### src/rtl/fetch_stage_pkg.sv
// Shared definitions for the instruction-fetch stage: FSM encodings,
// PC step and default bubble word.
package fetch_stage_pkg;

  typedef enum logic [1:0] {
    ST_IDLE  = 2'd0,
    ST_RUN   = 2'd1,
    ST_STALL = 2'd2
  } fetch_state_e;

  localparam logic [31:0] PC_STEP          = 32'd4;
  localparam logic [31:0] DEFAULT_NOP_WORD = 32'h0000_0000;

  // Force a byte address onto a word boundary.
  function automatic logic [31:0] align_word(input logic [31:0] addr);
    return addr & 32'hFFFF_FFFC;
  endfunction

endpackage

### src/rtl/fetch_stage_if.sv
// Instruction RAM bus between the fetch stage (master) and the RAM (slave).
// The RAM returns ram_data combinationally from ram_addr.
interface fetch_stage_if;

  logic        ram_en;
  logic [31:0] ram_addr;
  logic [31:0] ram_data;

  modport master (output ram_en, output ram_addr, input ram_data);
  modport slave  (input ram_en, input ram_addr, output ram_data);

endinterface

### src/rtl/fetch_stage_if_id_reg.sv
// IF/ID pipeline register. Flush has priority over load; a flush inserts
// the bubble word, clears valid and keeps the previous pc4.
module if_id_reg #(
  parameter logic [31:0] NOP_WORD = 32'h0000_0000
) (
  input  logic        clk,
  input  logic        reset_n,
  input  logic        load,
  input  logic        flush,
  input  logic [31:0] instr_in,
  input  logic [31:0] pc4_in,
  output logic [31:0] instr,
  output logic [31:0] pc4,
  output logic        valid
);

  logic [31:0] instr_r;
  logic [31:0] pc4_r;
  logic        valid_r;

  // Pipeline register: flush inserts a bubble, load captures the fetched word.
  always_ff @(posedge clk or negedge reset_n) begin
    if (!reset_n) begin
      instr_r <= NOP_WORD;
      pc4_r   <= 32'd0;
      valid_r <= 1'b0;
    end else if (flush) begin
      instr_r <= NOP_WORD;
      valid_r <= 1'b0;
    end else if (load) begin
      instr_r <= instr_in;
      pc4_r   <= pc4_in;
      valid_r <= 1'b1;
    end
  end

  assign instr = instr_r;
  assign pc4   = pc4_r;
  assign valid = valid_r;

endmodule

### src/rtl/fetch_stage.sv
// Instruction-fetch stage: owns the PC, drives the instruction RAM and
// fills the IF/ID register. Handles hazard stalls and taken-branch flush.
// Optional feature macro FETCH_PERF_CNT_EN adds fetch/stall counters.
module fetch_stage
  import fetch_stage_pkg::*;
#(
  parameter logic [31:0] RESET_PC = 32'h0000_0000,
  parameter logic [31:0] NOP_WORD = DEFAULT_NOP_WORD
) (
  input  logic               clk,
  input  logic               reset_n,
  input  logic               stall,
  input  logic               branch_taken,
  input  logic [31:0]        branch_target,
  fetch_stage_if.master      ram_bus,
  output logic [31:0]        if_id_instr,
  output logic [31:0]        if_id_pc4,
  output logic               if_id_valid,
  output logic [1:0]         fetch_state
`ifdef FETCH_PERF_CNT_EN
  ,
  output logic [31:0]        fetch_count,
  output logic [31:0]        stall_count
`endif
);

  fetch_state_e state_r;
  fetch_state_e state_nxt_s;
  logic [31:0]  pc_r;
  logic [31:0]  pc_nxt_s;
  logic [31:0]  pc_plus_s;
  logic         ram_en_r;
  logic         load_s;
  logic         flush_s;

  assign pc_plus_s = pc_r + PC_STEP;

  // Next-state / next-PC decode; branch beats stall beats increment.
  always_comb begin
    state_nxt_s = state_r;
    pc_nxt_s    = pc_r;
    load_s      = 1'b0;
    flush_s     = 1'b0;
    case (state_r)
      ST_IDLE: begin
        state_nxt_s = ST_RUN;
      end
      ST_RUN, ST_STALL: begin
        if (branch_taken) begin
          pc_nxt_s    = align_word(branch_target);
          flush_s     = 1'b1;
          state_nxt_s = ST_RUN;
        end else if (stall) begin
          state_nxt_s = ST_STALL;
        end else begin
          pc_nxt_s    = pc_plus_s;
          load_s      = 1'b1;
          state_nxt_s = ST_RUN;
        end
      end
      default: begin
        state_nxt_s = ST_IDLE;
      end
    endcase
  end

  // State, PC and RAM enable registers; enable follows the next state so
  // it is a plain flop output.
  always_ff @(posedge clk or negedge reset_n) begin
    if (!reset_n) begin
      state_r  <= ST_IDLE;
      pc_r     <= RESET_PC;
      ram_en_r <= 1'b0;
    end else begin
      state_r  <= state_nxt_s;
      pc_r     <= pc_nxt_s;
      ram_en_r <= (state_nxt_s != ST_IDLE);
    end
  end

  assign ram_bus.ram_en   = ram_en_r;
  assign ram_bus.ram_addr = pc_r;
  assign fetch_state      = state_r;

  if_id_reg #(
    .NOP_WORD (NOP_WORD)
  ) u_if_id_reg (
    .clk      (clk),
    .reset_n  (reset_n),
    .load     (load_s),
    .flush    (flush_s),
    .instr_in (ram_bus.ram_data),
    .pc4_in   (pc_plus_s),
    .instr    (if_id_instr),
    .pc4      (if_id_pc4),
    .valid    (if_id_valid)
  );

`ifdef FETCH_PERF_CNT_EN
  logic [31:0] fetch_count_r;
  logic [31:0] stall_count_r;

  // Performance counters: valid loads and edges spent in STALL, wrapping.
  always_ff @(posedge clk or negedge reset_n) begin
    if (!reset_n) begin
      fetch_count_r <= 32'd0;
      stall_count_r <= 32'd0;
    end else begin
      if (load_s) begin
        fetch_count_r <= fetch_count_r + 32'd1;
      end
      if (state_r == ST_STALL) begin
        stall_count_r <= stall_count_r + 32'd1;
      end
    end
  end

  assign fetch_count = fetch_count_r;
  assign stall_count = stall_count_r;
`else
  // Counters are not built in this configuration.
`endif

endmodule

### src/flat_wrapper.sv
// flat-port wrapper written by rule: the top's interface ports become plain ports
module fetch_stage_flat import fetch_stage_pkg::*;
#(
  parameter logic [31:0] RESET_PC = 32'h0000_0000,
  parameter logic [31:0] NOP_WORD = DEFAULT_NOP_WORD
)
  (clk, reset_n, stall, branch_taken, branch_target, if_id_instr, if_id_pc4, if_id_valid, fetch_state, ram_bus_ram_en, ram_bus_ram_addr, ram_bus_ram_data);
  fetch_stage_if ram_bus_i ();
  input  logic clk;
  input  logic reset_n;
  input  logic stall;
  input  logic branch_taken;
  input  logic [31:0] branch_target;
  output logic [31:0] if_id_instr;
  output logic [31:0] if_id_pc4;
  output logic if_id_valid;
  output logic [1:0] fetch_state;
  output wire logic [$bits(ram_bus_i.ram_en)-1:0] ram_bus_ram_en;
  output wire logic [$bits(ram_bus_i.ram_addr)-1:0] ram_bus_ram_addr;
  input wire logic [$bits(ram_bus_i.ram_data)-1:0] ram_bus_ram_data;
  assign ram_bus_ram_en = ram_bus_i.ram_en;
  assign ram_bus_ram_addr = ram_bus_i.ram_addr;
  assign ram_bus_i.ram_data = ram_bus_ram_data;
  fetch_stage #(.RESET_PC(RESET_PC), .NOP_WORD(NOP_WORD)) u_core (.clk(clk), .reset_n(reset_n), .stall(stall), .branch_taken(branch_taken), .branch_target(branch_target), .ram_bus(ram_bus_i), .if_id_instr(if_id_instr), .if_id_pc4(if_id_pc4), .if_id_valid(if_id_valid), .fetch_state(fetch_state));
endmodule
### config.mk
export PLATFORM = ihp-sg13g2
export DESIGN_NAME = fetch_stage_flat
export DESIGN_NICKNAME = d
export VERILOG_FILES = /design/src/rtl/fetch_stage_pkg.sv /design/src/rtl/fetch_stage_if.sv /design/src/rtl/fetch_stage_if_id_reg.sv /design/src/rtl/fetch_stage.sv /design/src/flat_wrapper.sv
export SDC_FILE = /design/constraint.sdc
export NUM_CORES = 1
export LEC_CHECK = 0
export BUFFER_PORTS_ARGS = -buffer_cell sg13g2_buf_2
export CAP_MARGIN = 20
export CORE_ASPECT_RATIO = 0.6
export CORE_UTILIZATION = 30
export CTS_CLUSTER_DIAMETER = 100
export DETAILED_ROUTE_END_ITERATION = 7
export HOLD_SLACK_MARGIN = 0.12
export PLACE_DENSITY = 0.55
export SYNTH_ARGS = -nofsm -noshare
export SYNTH_HDL_FRONTEND = slang
export SYNTH_SLANG_ARGS = --single-unit
### constraint.sdc
create_clock -name clk -period 2.7 [get_ports clk]
set_input_delay 0 -clock clk [delete_from_list [all_inputs] [get_ports clk]]
set_output_delay 0 -clock clk [all_outputs]
set_load 0.03 [all_outputs]
### ihp-sg13g2_excerpts/config.mk
# Some lines of ihp-sg13g2/config.mk
# The design's config.mk overrides what is set with ?=.
export DONT_USE_CELLS += \
sg13g2_lgcp_1 \
sg13g2_sighold \
sg13g2_slgcp_1 \
sg13g2_dfrbp_2
export MIN_ROUTING_LAYER    ?= Metal2
export MAX_ROUTING_LAYER    ?= Metal5
### ihp-sg13g2_excerpts/tech.lef
# Some lines of ihp-sg13g2/lef/sg13g2_tech.lef
LAYER Metal1
  TYPE ROUTING ;
  DIRECTION HORIZONTAL ;
  PITCH 0.42 ;
  WIDTH 0.16 ;
END Metal1
LAYER Metal2
  TYPE ROUTING ;
  DIRECTION VERTICAL ;
  PITCH 0.48 ;
  WIDTH 0.20 ;
END Metal2
LAYER Metal3
  TYPE ROUTING ;
  DIRECTION HORIZONTAL ;
  PITCH 0.42 ;
  WIDTH 0.20 ;
END Metal3
LAYER Metal4
  TYPE ROUTING ;
  DIRECTION VERTICAL ;
  PITCH 0.48 ;
  WIDTH 0.20 ;
END Metal4
LAYER Metal5
  TYPE ROUTING ;
  DIRECTION HORIZONTAL ;
  PITCH 0.42 ;
  WIDTH 0.20 ;
END Metal5
# Some lines of ihp-sg13g2/lef/sg13g2_stdcell.lef
SITE CoreSite
  CLASS CORE ;
  SIZE 0.48 BY 3.78 ;
END CoreSite
### ihp-sg13g2_excerpts/setRC.tcl
# Some lines of ihp-sg13g2/setRC.tcl
# kohm/um and pF/um, for estimates until the routed wires are extracted.
set_layer_rc -layer Metal2 -resistance 2.53519E-03 -capacitance 1.69121E-04
set_layer_rc -layer Metal3 -resistance 1.54329E-03 -capacitance 1.82832E-04
set_layer_rc -layer Metal4 -resistance 6.31424E-04 -capacitance 1.66454E-04
set_layer_rc -layer Metal5 -resistance 6.84051E-04 -capacitance 8.57431E-05
set_wire_rc -signal -resistance 2.07259E-03 -capacitance 1.73072E-04
set_wire_rc -clock -resistance 2.48603E-03 -capacitance 1.44812E-04
### ihp-sg13g2_excerpts/cells.lib
/* Parts of the Liberty data used for synthesis and timing (excerpt, values as in the source). It
   holds, for a selection of cell families, the type with the most instances after synthesis of run
   1. Some cells of the worst setup path after layout of run 1 are included. Some of that path's
   arcs have their delay table, with only the index points near the path's slews and loads.
   Everything else is left out. */
/* ihp-sg13g2/lib/sg13g2_stdcell_typ_1p20V_25C.lib */
library (sg13g2_stdcell_typ_1p20V_25C) {
  delay_model : table_lookup;
  capacitive_load_unit (1,pf);
  leakage_power_unit : "1pW";
  time_unit : "1ns";
  voltage_unit : "1V";
  nom_temperature : 25;
  nom_voltage : 1.2;
  operating_conditions (sg13g2_stdcell_typ_1p20V_25C) {
    process : 1;
    temperature : 25;
    voltage : 1.2;
  }
  lu_table_template (TIMING_DELAY_7x7ds1) {
    variable_1 : input_net_transition;
    variable_2 : total_output_net_capacitance;
  }
  cell (sg13g2_a22oi_1) {
    area : 10.8486;
    cell_leakage_power : 138.865;
    pin (Y) {
      direction : "output";
      function : "!((A1*A2)+(B1*B2))";
      max_capacitance : 0.3;
    }
    pin (A1) {
      direction : "input";
      capacitance : 0.00310361;
    }
    pin (A2) {
      direction : "input";
      capacitance : 0.00309569;
    }
    pin (B1) {
      direction : "input";
      capacitance : 0.00303787;
    }
    pin (B2) {
      direction : "input";
      capacitance : 0.00301539;
    }
  }
  cell (sg13g2_buf_1) {
    area : 7.2576;
    pin (X) {
      direction : "output";
      function : "A";
      max_capacitance : 0.3;
      timing () {
        related_pin : "A";
        timing_sense : positive_unate;
        timing_type : combinational;
        cell_rise (TIMING_DELAY_7x7ds1) {
          index_1 ("0.0966, 0.174, 0.3294, 0.6408");
          index_2 ("0.001, 0.0234, 0.039, 0.0648");
          values ( \
            "0.0829743, 0.149228, 0.192875, 0.26469", \
            "0.103788, 0.170779, 0.214343, 0.286279", \
            "0.132908, 0.202704, 0.246186, 0.317797", \
            "0.172056, 0.249008, 0.292117, 0.363637" \
          );
        }
      }
    }
    pin (A) {
      direction : "input";
      capacitance : 0.00226339;
    }
  }
  cell (sg13g2_dfrbpq_1) {
    area : 48.9888;
    cell_leakage_power : 510.516;
    pin (Q) {
      direction : "output";
      function : "IQ";
      max_capacitance : 0.3;
      timing () {
        related_pin : "CLK";
        timing_sense : non_unate;
        timing_type : rising_edge;
        cell_rise (TIMING_DELAY_7x7ds1) {
          index_1 ("0.0186, 0.0966, 0.174");
          index_2 ("0.0234, 0.039, 0.0648, 0.108");
          values ( \
            "0.221556, 0.264872, 0.336742, 0.456284", \
            "0.259702, 0.303134, 0.374646, 0.494267", \
            "0.28525, 0.328671, 0.400172, 0.519756" \
          );
        }
      }
    }
    pin (CLK) {
      direction : "input";
      capacitance : 0.00276968;
    }
    pin (D) {
      direction : "input";
      capacitance : 0.00141962;
    }
    pin (RESET_B) {
      direction : "input";
      capacitance : 0.00508666;
    }
    ff (IQ,IQN) {
      clear : "RESET_B'";
      clocked_on : "CLK";
      next_state : "D";
    }
  }
  cell (sg13g2_inv_1) {
    area : 5.4432;
    cell_leakage_power : 63.0032;
    pin (Y) {
      direction : "output";
      function : "!(A)";
      max_capacitance : 0.3;
    }
    pin (A) {
      direction : "input";
      capacitance : 0.00286745;
    }
  }
  cell (sg13g2_nand2_1) {
    area : 7.2576;
    cell_leakage_power : 81.2456;
    pin (Y) {
      direction : "output";
      function : "!(A*B)";
      max_capacitance : 0.3;
    }
    pin (A) {
      direction : "input";
      capacitance : 0.00288593;
    }
    pin (B) {
      direction : "input";
      capacitance : 0.00297812;
    }
  }
  cell (sg13g2_nand3_1) {
    area : 9.072;
    pin (Y) {
      direction : "output";
      function : "!(A*B*C)";
      max_capacitance : 0.3;
      timing () {
        related_pin : "C";
        timing_sense : negative_unate;
        timing_type : combinational;
        cell_rise (TIMING_DELAY_7x7ds1) {
          index_1 ("0.0186, 0.0966, 0.174");
          index_2 ("0.001, 0.0234");
          values ( \
            "0.0313866, 0.0958941", \
            "0.0617536, 0.139592", \
            "0.0792797, 0.175198" \
          );
        }
      }
    }
    pin (A) {
      direction : "input";
      capacitance : 0.00287977;
    }
    pin (B) {
      direction : "input";
      capacitance : 0.00300949;
    }
    pin (C) {
      direction : "input";
      capacitance : 0.00297917;
    }
  }
  cell (sg13g2_nor4_2) {
    area : 21.7728;
    pin (Y) {
      direction : "output";
      function : "!(A+B+C+D)";
      max_capacitance : 0.6;
      timing () {
        related_pin : "B";
        timing_sense : negative_unate;
        timing_type : combinational;
        cell_rise (TIMING_DELAY_7x7ds1) {
          index_1 ("0.3294, 0.6408");
          index_2 ("0.001, 0.0468, 0.078");
          values ( \
            "0.171035, 0.469407, 0.655678", \
            "0.198486, 0.541047, 0.735455" \
          );
        }
      }
    }
    pin (A) {
      direction : "input";
      capacitance : 0.00575888;
    }
    pin (B) {
      direction : "input";
      capacitance : 0.00571716;
    }
    pin (C) {
      direction : "input";
      capacitance : 0.00567206;
    }
    pin (D) {
      direction : "input";
      capacitance : 0.00553397;
    }
  }
  cell (sg13g2_o21ai_1) {
    area : 9.072;
    cell_leakage_power : 126.64;
    pin (Y) {
      direction : "output";
      function : "!((A1+A2)*B1)";
      max_capacitance : 0.3;
    }
    pin (A1) {
      direction : "input";
      capacitance : 0.00337155;
    }
    pin (A2) {
      direction : "input";
      capacitance : 0.0033406;
    }
    pin (B1) {
      direction : "input";
      capacitance : 0.00320963;
    }
  }
  cell (sg13g2_or3_1) {
    area : 12.7008;
    pin (X) {
      direction : "output";
      function : "(A+B+C)";
      max_capacitance : 0.3;
      timing () {
        related_pin : "C";
        timing_sense : positive_unate;
        timing_type : combinational;
        cell_fall (TIMING_DELAY_7x7ds1) {
          index_1 ("0.0186, 0.0966, 0.174, 0.3294");
          index_2 ("0.001, 0.0234, 0.039");
          values ( \
            "0.11264, 0.18736, 0.225768", \
            "0.141305, 0.216676, 0.254781", \
            "0.164365, 0.241043, 0.27962", \
            "0.199386, 0.278259, 0.316905" \
          );
        }
      }
    }
    pin (A) {
      direction : "input";
      capacitance : 0.00259423;
    }
    pin (B) {
      direction : "input";
      capacitance : 0.00252763;
    }
    pin (C) {
      direction : "input";
      capacitance : 0.00240308;
    }
  }
}
Use of the excerpt's cells after synthesis of run 1
{"cell_type": "dfrbpq_1", "count": 96, "total_area_um2": 4702.9}
{"cell_type": "nand2_1", "count": 55, "total_area_um2": 399.2}
{"cell_type": "inv_1", "count": 53, "total_area_um2": 288.5}
{"cell_type": "o21ai_1", "count": 46, "total_area_um2": 417.3}
{"cell_type": "a22oi_1", "count": 44, "total_area_um2": 477.3}
{"cell_type": "nand3_1", "count": 43, "total_area_um2": 390.1}
{"cell_type": "buf_1", "count": 38, "total_area_um2": 275.8}
{"cell_type": "or3_1", "count": 10, "total_area_um2": 127.0}
{"cell_type": "nor4_2", "count": 1, "total_area_um2": 21.8}
{"cell_type": "types not in the excerpt (21)", "count": 123, "total_area_um2": 1424.3}
{"cell_type": "all cells", "count": 509, "total_area_um2": 8524.2}

Slew, load and delay along the final worst setup path of run 1
Loads are pin plus wire capacitance. Wire resistance can move a delay away from a plain table lookup.
{"block": "layout_path_start", "kind": "reg-to-reg", "launch_clk_at_ns": 0.2946}
{"cell_type": "dfrbpq_1", "pins": "CLK->Q", "edge_in_out": "rise->rise", "input_wire_delay_ns": 0.0000, "input_slew_ns": 0.0284, "fanout": 8, "load_pF": 0.0400, "cell_delay_ns": 0.2718}
{"cell_type": "nand4_1", "pins": "C->Y", "edge_in_out": "rise->fall", "input_wire_delay_ns": 0.0012, "input_slew_ns": 0.1672, "fanout": 5, "load_pF": 0.0339, "cell_delay_ns": 0.3938}
{"cell_type": "nor4_2", "pins": "B->Y", "edge_in_out": "fall->rise", "input_wire_delay_ns": 0.0008, "input_slew_ns": 0.3921, "fanout": 7, "load_pF": 0.0336, "cell_delay_ns": 0.3946}
{"cell_type": "buf_1", "pins": "A->X", "edge_in_out": "rise->rise", "input_wire_delay_ns": 0.0008, "input_slew_ns": 0.3495, "fanout": 8, "load_pF": 0.0457, "cell_delay_ns": 0.2671}
{"cell_type": "buf_1", "pins": "A->X", "edge_in_out": "rise->rise", "input_wire_delay_ns": 0.0011, "input_slew_ns": 0.1920, "fanout": 3, "load_pF": 0.0126, "cell_delay_ns": 0.1418}
{"cell_type": "nand2_1", "pins": "B->Y", "edge_in_out": "rise->fall", "input_wire_delay_ns": 0.0001, "input_slew_ns": 0.0630, "fanout": 4, "load_pF": 0.0165, "cell_delay_ns": 0.1182}
{"cell_type": "or3_1", "pins": "C->X", "edge_in_out": "fall->fall", "input_wire_delay_ns": 0.0002, "input_slew_ns": 0.1291, "fanout": 2, "load_pF": 0.0088, "cell_delay_ns": 0.1774}
{"cell_type": "nand3_1", "pins": "C->Y", "edge_in_out": "fall->rise", "input_wire_delay_ns": 0.0001, "input_slew_ns": 0.0512, "fanout": 1, "load_pF": 0.0046, "cell_delay_ns": 0.0554}
{"block": "layout_path_end", "t_arrival_ns": 2.1188, "required_ns": 2.8770, "setup_slack_ns": 0.7581}

==> results.md, run 1 <==
* Vias in the first global route at 4736
* Die Ht at 166 um
* First-pass GRT wire length at approximately 34000 um
* Max Clock Freq at 515 MHz
* Starting Density at 30.6%
* Worst Skew at 0.00546 ns
* PD cells at 558 mW/mm^2
* Hold Fails Final Rpt at 0
* Initial antenna violation count at 0
* RSZ-0062 raised after global routing: no
* Area grow syn2layout at 39.0%
* Flop2flop setup slack at 0.76 ns
* Maximum number of pins on one net before global-route repair at 17
* Clk slew on worst S/H paths at 0.03 ns
* Synth top area share at 55.2%
* Most used cells in the layout excluding fill and tap cells: buf_2 (164), dfrbpq_1 (96), dlygate4sd3_1 (67), nand2_1 (55), inv_1 (53)
* Mapped Area at 0.00853 mm^2
* Filler Cells Inserted at roughly 1700
* Hold WC Path Type: input pin to register
* Hold Path Sink: u_core.ram_bus.ram_addr[13]
* GRT overflow at 0
* Max-fanout violation count at 1
* Status: finished, violations left
* Most common cell after layout, fill and taps aside: buf_2
* Setup tns final at 0 ns
* Antenna Nets Post-Route at 0
* DRT Pass-1 Iters at 4
* Die span in x at ~250 um
* Setup violators final at 0
* Overall power at 6.61 mW
* Leak pwr at 1080 nW
* Slew headroom at 84.4%
* Max IR drop VDD at 12.8 mV
* Vias at 4486
* DR WL/cell at 29.3 um
* Worst EP required at 2.88 ns
* Fin crit share at 71.9%
* Synth warn at 1
* Max Cap Violations at 0
* Synth area leaders: dfrbpq_1 (55%), a22oi_1 (5.6%), o21ai_1 (4.9%)
* Port buffer count at 161
* WHS Path Cells at 4
* Hold Crit Start: branch_taken
* Critical Path Sink Type: register
* Site row count at 34
* Post-CTS Resized at 0
* Sequential share of the synthesized area at 55.2%
* CTS Sinks at 96
* Ports at 168
* Die area at 0.0418 mm^2
* Share of cells above drive strength 1 at 24.0%
* Critical path peak fanout at 8
* R2r startpoint: u_core.ram_bus.ram_addr[2]
* Tap cell count at 0
* Final worst path period need at 1.94 ns
* Distinct cells, synth at 30
* Hpwl dp at 17600 um
* Final wirelength at 22400 um
* GRT Total Usage at 7.17%
* Initial DRC count at 219
* H-tree depth at 4
* Arr. time, crit path at around 2.1 ns
* Synth area leader: dfrbpq_1
* Final #Nets at 833
* RD Place Congestion at 0.541
* CTS Root Cell: buf_8
* Slew Limit Fails at 0
* Startpoint types: register
* Post-synthesis register bit count at 96
* Reg2Reg Depth at 7
* Std-Cell Core Area at 0.0279 mm^2
* Worst R2R End: u_core.u_if_id_reg.pc4[14]
* Synthesized area per cell at 16.8 um^2
* Gate Count Post-Synth at 509
* Clock Latency Late Sink at 0.30 ns
* CP Class: register to register
* Num CTS Buffers at 17
* Vias per Instance at roughly 5.9
* Clk buf depth at 2
* Residual DRC count at 0
* Worst-margin pin slew at 0.392 ns
* Final core occ at 42.5%
* ANT cells at 0
* Violated checks: fanout limit
* Placed insts at approximately 680
* CTS tree: done
* Post-Layout Cell Count at 763
[state kept, by name, summed over array words and instances (netlist names)]
register                  cells
u_core.fetch_state            2
u_core.ram_bus.ram_addr      30
u_core.ram_bus.ram_en         1
u_core.u_if_id_reg.instr     32
u_core.u_if_id_reg.pc4       30
u_core.u_if_id_reg.valid      1
[worst max-delay path by stage]
stage	startpoint	endpoint	slack (ns)	cells past startpoint
6_report	u_core.ram_bus.ram_addr[2]	u_core.u_if_id_reg.pc4[14]	0.76	7
5_1_grt	u_core.ram_bus.ram_addr[2]	u_core.u_if_id_reg.pc4[31]	0.61	6
4_1_cts	u_core.ram_bus.ram_addr[2]	u_core.u_if_id_reg.pc4[14]	0.77	7
3_5_place_dp	u_core.ram_bus.ram_addr[2]	u_core.u_if_id_reg.pc4[23]	0.79	6
3_3_place_gp	u_core.ram_bus.ram_addr[2]	u_core.u_if_id_reg.pc4[23]	0.82	6
2_1_floorplan	u_core.ram_bus.ram_addr[2]	u_core.ram_bus.ram_addr[20]	1.22	8
[where the power goes]
part / total, mW / switching, mW / internal, mW
registers: 3.10 / 0.330 / 2.77
logic: 2.19 / 1.41 / 0.775
clock network: 1.32 / 0.429 / 0.886
total: 6.61 / 2.17 / 4.43
[metrics by stage]
stage               instance area [um^2]  hold slack, ns  worst slack, ns
floorplan                           8550          0.0970             1.22
global placement                   10000           0.174            0.816
detailed placement                 10000           0.181            0.790
CTS                                11800           0.122            0.768
global route                       11800           0.133            0.614
finish                             11800           0.156            0.758
[cells by family after synthesis]
| logic type | count (synthesis) | synth area share (%) |
|---|---|---|
| XOR/XNOR | 27 | 4.60 |
| flip-flops | 96 | 55.2 |
| buffers and inverters | 101 | 8.09 |
| multiplexers | 2 | 0.426 |
| AND/OR/NAND/NOR | 175 | 18.7 |
| other | 1 | 0.0851 |
| AO/OA/AOI/OAI | 107 | 12.9 |
[timing repair]
action / CTS / global route
hold endpoints to repair: 69 / 0
hold buffers: 67 / 0
setup buffers: 0 / 0
[Yosys cell counts]
cell type / instances
a21oi_1: 5
mux2_1: 2
nor3_1: 8
o21ai_1: 46
and3_1: 3
xor2_1: 8
nand2b_1: 8
buf_1: 38
or3_1: 10
nor4_1: 2
and4_1: 1
buf_8: 2
or4_1: 2
a21o_1: 6
nor2_1: 11
xnor2_1: 19
nand2_1: 55
dfrbpq_1: 96
inv_1: 53
nor2_2: 1
and2_1: 7
buf_2: 7
tielo: 1
buf_4: 1
nand3b_1: 1
nand4_1: 22
nand3_1: 43
a221oi_1: 6
nor4_2: 1
a22oi_1: 44
[area by class of cell]
cell class              instances  area (um^2)  share of cell area (%)
inverters                      53          288                    2.43
flip-flops and latches         96         4700                    39.7
tie cells                       4         29.0                   0.245
repair buffers                282         2950                    24.9
clock buffers                  17          749                    6.32
multi-input cells             311         3130                    26.4
[critical path: stages, from the launching register on]
cell	delay (ns)
dfrbpq_1	0.27
nand4_1	0.39
nor4_2	0.39
buf_1	0.27
buf_1	0.14
nand2_1	0.12
or3_1	0.18
nand3_1	0.06
[routing by layer]
| metal | routed length [um] | part of all wire, % | global-route usage (%) |
|---|---|---|---|
| Metal4 | 435 | 1.9 | 0.0327 |
| Metal5 | 0 | 0 | 0 |
| Metal3 | 10600 | 47 | 12.3 |
| Metal2 | 11400 | 51 | 17.0 |
No activity file was read; power rests on OpenSTA's default activity.
==> inputs of run 2 (changes only) <==
--- a/config.mk
+++ b/config.mk
@@ -5,6 +5,7 @@
 export SDC_FILE = /design/constraint.sdc
 export NUM_CORES = 1
 export LEC_CHECK = 0
+export ABC_AREA = 1
 export BUFFER_PORTS_ARGS = -buffer_cell sg13g2_buf_2
 export CAP_MARGIN = 20
 export CORE_ASPECT_RATIO = 0.6
@@ -12,7 +13,7 @@
 export CTS_CLUSTER_DIAMETER = 100
 export DETAILED_ROUTE_END_ITERATION = 7
 export HOLD_SLACK_MARGIN = 0.12
-export PLACE_DENSITY = 0.55
+export PLACE_DENSITY = 0.57
 export SYNTH_ARGS = -nofsm -noshare
 export SYNTH_HDL_FRONTEND = slang
 export SYNTH_SLANG_ARGS = --single-unit
==> constraint.sdc (replaced) <==
create_clock -name clk -period 1.6 [get_ports clk]
set_input_delay 0 -clock clk [delete_from_list [all_inputs] [get_ports clk]]
set_output_delay 0 -clock clk [all_outputs]
set_load 0.03 [all_outputs]
==> run 2 against run 1 <==
  * The flow finishes with violations (fanout limit, setup timing)
  * Worst setup slack worse by 1.0 ns
  * Largest cell class unchanged
  * Maximum frequency is 5.5% higher
  * Die area is 3.8% lower
  * Worst hold slack better by 0.087 ns
  * Register-to-register slack worse by 1.0 ns
  * Global-route usage is 0.22 points higher
  * Critical path depth is 7 higher
  * Combinational power is 77% higher
  * Clock-buffer cell count is 15 higher
  * Critical path type unchanged
  * Non-clock buffer count is 58 higher
==> results.md, run 2 <==
* Status: finished, violations left
* Violated checks: fanout limit, setup timing
* Die area at 0.0403 mm^2 (-3.8%)
* First-pass GRT wire length at 33400 um (-0.52%)
* Maximum number of pins on one net before global-route repair at 17 (unchanged)
* Area fraction in compound gates after synthesis at 14.4% (+1.4 points)
* Dpl cell area at 0.0102 mm^2 (+1.7%)
* Final wirelength at 22600 um (+1.1%)
* Critical path peak fanout at 2 (-6)
* RD Place Congestion at 0.550 (+1.8%)
* Hold Fails Final Rpt at 0 (unchanged)
* Residual DRC count at 0 (unchanged)
* Hpwl dp at 17300 um (-1.4%)
* Initial DRC count at 169 (-23%)
* Synth warn at 1 (unchanged)
* Most used cells in the layout excluding fill and tap cells: buf_2 (175), buf_1 (106), dfrbpq_1 (92), nand2_1 (86), o21ai_1 (77)
* Sequential share of the synthesized area at 57.8% (+2.6 points)
* CTS tree: done
* Mapped Area at 0.00814 mm^2 (-4.6%)
* Design Area, Final at 0.0123 mm^2 (+4.2%)
* Max IR drop VDD at 18.1 mV (+41%)
* Slew Limit Fails at 0 (unchanged)
* Worst-margin pin slew at 0.262 ns (-0.130 ns)
* Die span in x at 248 um (-2.0%)
* Hold Crit Start: ram_bus_ram_data[30]
* Port buffer count at 161 (unchanged)
* Clk buf depth at 2 (unchanged)
* Final core occ at 46.6% (+4.2 points)
* Setup slack after layout at -0.240 ns (-0.998 ns)
* GRT Total Usage at 7.39% (+0.22 points)
* Max-fanout violation count at 1 (unchanged)
* WHS at 0.242 ns (+0.0866 ns)
* Setup tns final at -4.37 ns (-4.37 ns)
* H-tree depth at 4 (unchanged)
* ANT cells at 0 (unchanged)
* Tap cell count at 0 (unchanged)
* Synth area leaders: dfrbpq_1 (58%), o21ai_1 (8.6%), nand2_1 (7.9%)
* Ports at 168 (unchanged)
* Startpoint types: register
* Worst EP required at 1.78 ns (-1.10 ns)
* Synthesized area per cell at 16.2 um^2 (-3.0%)
* Share of cells above drive strength 1 at 26.5% (+2.5 points)
* XOR/XNOR share of the synthesized area at 3.21% (-1.4 points)
* Max Clock Freq at 544 MHz (+5.5%)
* Synth area leader: dfrbpq_1
* Most frequent cell after synthesis: dfrbpq_1
* Critical path origin: u_core.ram_bus.ram_addr[2]
* Simple-Gate Fraction of Synth Area at 14.7% (-4.0 points)
* R2r startpoint: u_core.ram_bus.ram_addr[2]
* Max FFs per register at 32 (unchanged)
* Initial antenna violation count at 0 (unchanged)
* Worst Skew at 0.00578 ns (+0.000323 ns)
* GRT overflow at 0 (unchanged)
* Distinct cells, synth at 22 (-27%)
* Max Cap Violations at 0 (unchanged)
* RSZ-0062 raised after global routing: yes
* Synth top area share at 57.8% (+2.6 points)
* Main combinational cell family by area after synthesis: simple AND/OR/NAND/NOR gates
* Vias in the first global route at 4761 (+0.53%)
* Main synth FF type: dfrbpq_1
* PD cells at 917 mW/mm^2 (+64%)
* Area grow syn2layout at 51.7%
* Final #Nets at 900 (+8.0%)
* CTS Root Cell: buf_8
* Arr. time, crit path at 2.02 ns (-0.10 ns)
* Antenna Nets Post-Route at 0 (unchanged)
* Fin crit share at 115% (+43 points)
* Most frequent cells after synthesis: dfrbpq_1 (96), nand2_1 (89), o21ai_1 (77)
* Mux cell area share after synthesis at 2.23% (+1.8 points)
* Clk slew on worst S/H paths at 0.03 ns (about the same)
* Clock Latency Late Sink at 0.30 ns (about the same)
* Post-synthesis register bit count at 96 (unchanged)
* Gate Count Post-Synth at 501 (-1.6%)
* Starting Density at 30.7% (+0.17 points)
* DRT Pass-1 Iters at 4 (unchanged)
* Slew headroom at 89.5% (+5.2 points)
* Most common cell after layout, fill and taps aside: buf_2
* CTS Sinks at 96 (unchanged)
* Die Ht at 163 um (-1.8%)
* Final worst path period need at 1.84 ns (-0.102 ns)
* CP Class: register to register
* Leak pwr at 978 nW (-9.7%)
* Setup violators final at 25 (+25)
* DR WL/cell at 26.8 um (-8.7%)
* Hold WC Path Type: input pin to register
* Vias at 4526 (+0.89%)
* Critical Path Sink Type: register
* Site row count at 33 (-2.9%)
* Std-Cell Core Area at 0.0265 mm^2 (-5.1%)
* Vias per Instance at 5.36 (-8.9%)
* Num CTS Buffers at 17 (unchanged)
run 2: cell types whose count changed after synthesis, moves of 7 or more:
cell     delta
a21oi_1    +33
inv_1      +18
or3_1      -10
nand4_1    -14
buf_1       -8
xor2_1      -7
o21ai_1    +31
a22oi_1    -36
nand3_1    -33
nand2_1    +34
buf_2       -7
mux2_1      +8
run 2: area by class of cell:
type | count | area (um^2)
repair buffers | 340 | 3470
fillers | 1563 | 14100
tie cells | 4 | 29.0
multi-input cells | 302 | 2890
flip-flops and latches | 96 | 4710
clock buffers | 32 | 858
inverters | 71 | 394
run 2: worst paths after layout:
path,endpoint,slack (ns),depth (start not counted)
worst max-delay path,u_core.ram_bus.ram_addr[30],-0.24,14
worst min-delay path,u_core.u_if_id_reg.instr[30],0.24,4
worst max register to register,u_core.ram_bus.ram_addr[30],-0.24,14
worst min register to register,u_core.u_if_id_reg.pc4[19],0.29,2
max in group asynchronous,u_core.u_if_id_reg.pc4[3],0.77,4
min in group asynchronous,u_core.u_if_id_reg.instr[17],0.31,2
run 2: cells by family (layout without fill, tap and decap cells):
| logic type | count (synthesis) | count (layout) |
|---|---|---|
| and+or+nand+nor | 148 | 148 |
| AOI/OAI and AO/OA | 126 | 126 |
| buffers and inverters | 102 | 443 |
| DFF | 96 | 96 |
| xor gates and xnor gates | 18 | 18 |
| muxes | 10 | 10 |
| other | 1 | 4 |
run 2: through the flow:
stage	std cells	power [mW]	setup WS (ns)
3_5_place_dp	732	8.80	-0.283
3_3_place_gp	732	8.72	-0.208
6_report	845	11.3	-0.240
5_1_grt	845	11.9	-0.425
2_1_floorplan	504	7.15	-0.452
4_1_cts	841	11.4	-0.261
run 2: routing by layer:
layer / vias to the layer above / GRT usage [%] / wire [um]
Metal2: 2098 / 17.4 / 11500
Metal3: 59 / 12.7 / 11000
Metal1: 2369 / - / -
Metal4: 0 / 0 / 176
Metal5: - / 0 / 0
run 2: power breakdown:
group	total (mW)	internal (mW)	switching (mW)
clock network	2.38	1.60	0.773
registers	5.06	4.63	0.426
logic	3.88	1.42	2.46
run 2: critical path: stages (launching register included):
cell      delay, ns
dfrbpq_2       0.19
nand2_2        0.06
nor3_2         0.12
nand4_1        0.16
nor3_2         0.13
nand4_1        0.12
buf_2          0.11
nor3_2         0.09
buf_1          0.10
nand4_1        0.15
nor3_2         0.14
nand4_1        0.17
nand3_1        0.10
nand2_1        0.06
nand2_1        0.04
run 2: what timing repair did:
action	CTS	global route
pin swaps	9	11
hold endpoints to repair	73	0
resized for setup	5	21
hold buffers	70	0
endpoints found under the setup margin	26	32
setup buffers	8	7
==> inputs of run 3 (changes only) <==
--- a/config.mk
+++ b/config.mk
@@ -9,11 +9,11 @@
 export BUFFER_PORTS_ARGS = -buffer_cell sg13g2_buf_2
 export CAP_MARGIN = 20
 export CORE_ASPECT_RATIO = 0.6
-export CORE_UTILIZATION = 30
+export CORE_UTILIZATION = 46
 export CTS_CLUSTER_DIAMETER = 100
 export DETAILED_ROUTE_END_ITERATION = 7
 export HOLD_SLACK_MARGIN = 0.12
-export PLACE_DENSITY = 0.57
+export PLACE_DENSITY = 0.81
 export SYNTH_ARGS = -nofsm -noshare
 export SYNTH_HDL_FRONTEND = slang
 export SYNTH_SLANG_ARGS = --single-unit
==> run 3 against run 2 <==
  * Critical endpoint is now u_core.ram_bus.ram_addr[26]
  * Sequential power is essentially flat
  * Core utilization up 26 points
  * Highest routed layer unchanged
  * Critical path type unchanged
  * The run still ends with fanout limit, setup timing unresolved
  * Design area decreased by 0.44%
  * Register-to-register slack worse by 0.05 ns
  * Die area fell by 29%
==> results.md, run 3 (same netlist as run 2, synthesis figures left out) <==
* Hold Crit Start: branch_taken
* CP Class: register to register
* ANT cells at 0 (unchanged)
* Port buffer count at 161 (unchanged)
* Worst slack at placement at -0.260 ns (+0.0229 ns)
* WHS Path Cells at 4 (unchanged)
* Residual DRC count at 0 (unchanged)
* Dpl cell area at 0.0101 mm^2 (-0.41%)
* Most common cell after layout, fill and taps aside: buf_2
* Clock Latency Late Sink at 0.30 ns (about the same)
* Most used cells in the layout excluding fill and tap cells: buf_2 (168), buf_1 (117), dfrbpq_1 (92), nand2_1 (86), o21ai_1 (77)
* Violated checks: fanout limit, setup timing
* Leak pwr at 399 nW (-59%)
* RSZ-0062 raised after global routing: yes
* Area grow syn2layout at 51.0%
* Num CTS Buffers at 17 (unchanged)
* Hpwl dp at 16400 um (-5.7%)
* Tap cell count at 0 (unchanged)
* Critical path peak fanout at 8 (+6)
* Vias per Instance at 5.57 (+4.0%)
* Ports at 168 (unchanged)
* Initial DRC count at 332 (+96%)
* Clk slew on worst S/H paths at 0.03 ns (about the same)
* CTS Sinks at 96 (unchanged)
* Setup slack after layout at -0.289 ns (-0.0493 ns)
* Std-Cell Core Area at 0.0168 mm^2 (-36%)
* GRT Total Usage at 10.6% (+3.2 points)
* DRT Pass-1 Iters at 4 (unchanged)
* Starting Density at 48.3% (+18 points)
* Flop2flop setup slack at -0.29 ns (-0.05 ns)
* Status: finished, violations left
* H-tree depth at 4 (unchanged)
* R2r startpoint: u_core.ram_bus.ram_addr[3]
* Max FFs per register at 32 (unchanged)
* Design Area, Final at 0.0123 mm^2 (-0.44%)
* PD cells at 920 mW/mm^2 (+0.38%)
* CTS tree: done
* Hold Fails Final Rpt at 0 (unchanged)
* Max IR drop VDD at 27.4 mV (+52%)
* Worst Skew at 0.00508 ns (-0.000700 ns)
* Slew Limit Fails at 0 (unchanged)
* Reg2Reg Depth at 14 (unchanged)
* Hold WC Path Type: input pin to register
* RD Place Congestion at 0.569 (+3.4%)
* Share of cells above drive strength 1 at 24.9% (-1.6 points)
* Setup tns final at -5.79 ns (-1.41 ns)
* Final wirelength at 22500 um (-0.59%)
* Vias at 4712 (+4.1%)
* Worst EP required at 1.78 ns (about the same)
* First-pass GRT wire length at 34500 um (+3.3%)
* Critical path's most frequent cell: nor3_2
* Max Cap Violations at 0 (unchanged)
* Cells along the critical path: nand2_2, nor3_2, nand4_1, nor3_2, nand4_1, nor3_2, nand4_1, nor3_2, buf_8, buf_1, xnor2_1, nand2_1, nand2_1, o21ai_1
* Final #Nets at 902 (+0.22%)
* Arr. time, crit path at 2.07 ns (+0.05 ns)
* Hold Path Sink: u_core.u_if_id_reg.pc4[6]
* Die area at 0.0285 mm^2 (-29%)
* Max Clock Freq at 529 MHz (-2.6%)
* Startpoint types: register
* Slew headroom at 90.2% (+0.65 points)
* Initial antenna violation count at 0 (unchanged)
* Clk buf depth at 2 (unchanged)
* Worst-margin pin slew at 0.246 ns (-0.0163 ns)
* Fin crit share at 118% (+3.1 points)
* DR WL/cell at 26.6 um (-0.71%)
* Worst R2R End: u_core.ram_bus.ram_addr[26]
* GRT overflow at 0 (unchanged)
* Antenna Nets Post-Route at 0 (unchanged)
* CP max stage delay at 0.22 ns (+0.03 ns)
* Max-fanout violation count at 1 (unchanged)
* CTS Root Cell: buf_8
* Maximum number of pins on one net before global-route repair at 17 (unchanged)
* Vias in the first global route at 4964 (+4.3%)
* Slowest CP cell: nand4_1
* Final worst path period need at 1.89 ns (+0.0493 ns)
* Critical Path Sink Type: register
* Site row count at 26 (-21%)
* Setup violators final at 24 (-4.0%)
* Die Ht at 138 um (-15%)
* Die span in x at 207 um (-17%)
[run 3: worst max path at each step]
stage,to,cells past startpoint,slack [ns],startpoint
CTS,u_core.u_if_id_reg.pc4[30],13,-0.18,u_core.ram_bus.ram_addr[3]
global route,u_core.ram_bus.ram_addr[25],15,-0.41,u_core.ram_bus.ram_addr[3]
detailed placement,u_core.u_if_id_reg.pc4[30],12,-0.26,u_core.ram_bus.ram_addr[4]
floorplan,u_core.ram_bus.ram_addr[27],13,-0.45,u_core.ram_bus.ram_addr[2]
global placement,u_core.u_if_id_reg.pc4[30],12,-0.14,u_core.ram_bus.ram_addr[5]
finish,u_core.ram_bus.ram_addr[26],14,-0.29,u_core.ram_bus.ram_addr[3]
[run 3: layer usage]
layer | up-vias | GRT usage [%] | wire (um)
Metal2 | 2183 | 25.2 | 11200
Metal5 | - | 0 | 0
Metal1 | 2374 | - | -
Metal3 | 155 | 17.6 | 10400
Metal4 | 0 | 0.231 | 837
[run 3: repair_timing]
| item | in CTS | in global routing |
|---|---|---|
| hold endpoints to repair | 76 | 0 |
| pin swaps | 11 | 12 |
| hold buffers | 69 | 0 |
| setup buffers | 18 | 8 |
| resized for setup | 8 | 12 |
| endpoints found under the setup margin | 24 | 44 |
[run 3: worst max-delay path, delay by kind of cell (launching register included)]
family          cells  cell delay (ns)
compound gates      1             0.05
xor+xnor            1             0.09
buf+inv             2             0.19
flops               1             0.19
simple gates       10             1.24
[run 3: through the flow]
stage,utilization (%),cells,hold WS (ns),total power [mW]
2_1_floorplan,-,504,0.0970,7.15
3_3_place_gp,60.1,729,0.165,8.61
3_5_place_dp,60.2,730,0.170,8.73
4_1_cts,72.8,848,0.125,11.3
5_1_grt,73.0,846,0.142,11.8
6_report,73.0,846,0.128,11.3
[run 3: layout make-up]
class / count / area, um^2
clock buffers: 31 / 851
multi-input cells: 302 / 2860
tie cells: 4 / 29.0
fillers: 711 / 4550
inverters: 71 / 394
repair buffers: 342 / 3450
flip-flops and latches: 96 / 4710
[run 3: report_power, final]
group / total, mW / internal [mW] / switching [mW]
combinational: 3.90 / 1.41 / 2.49
clock: 2.32 / 1.59 / 0.726
sequential: 5.08 / 4.63 / 0.452
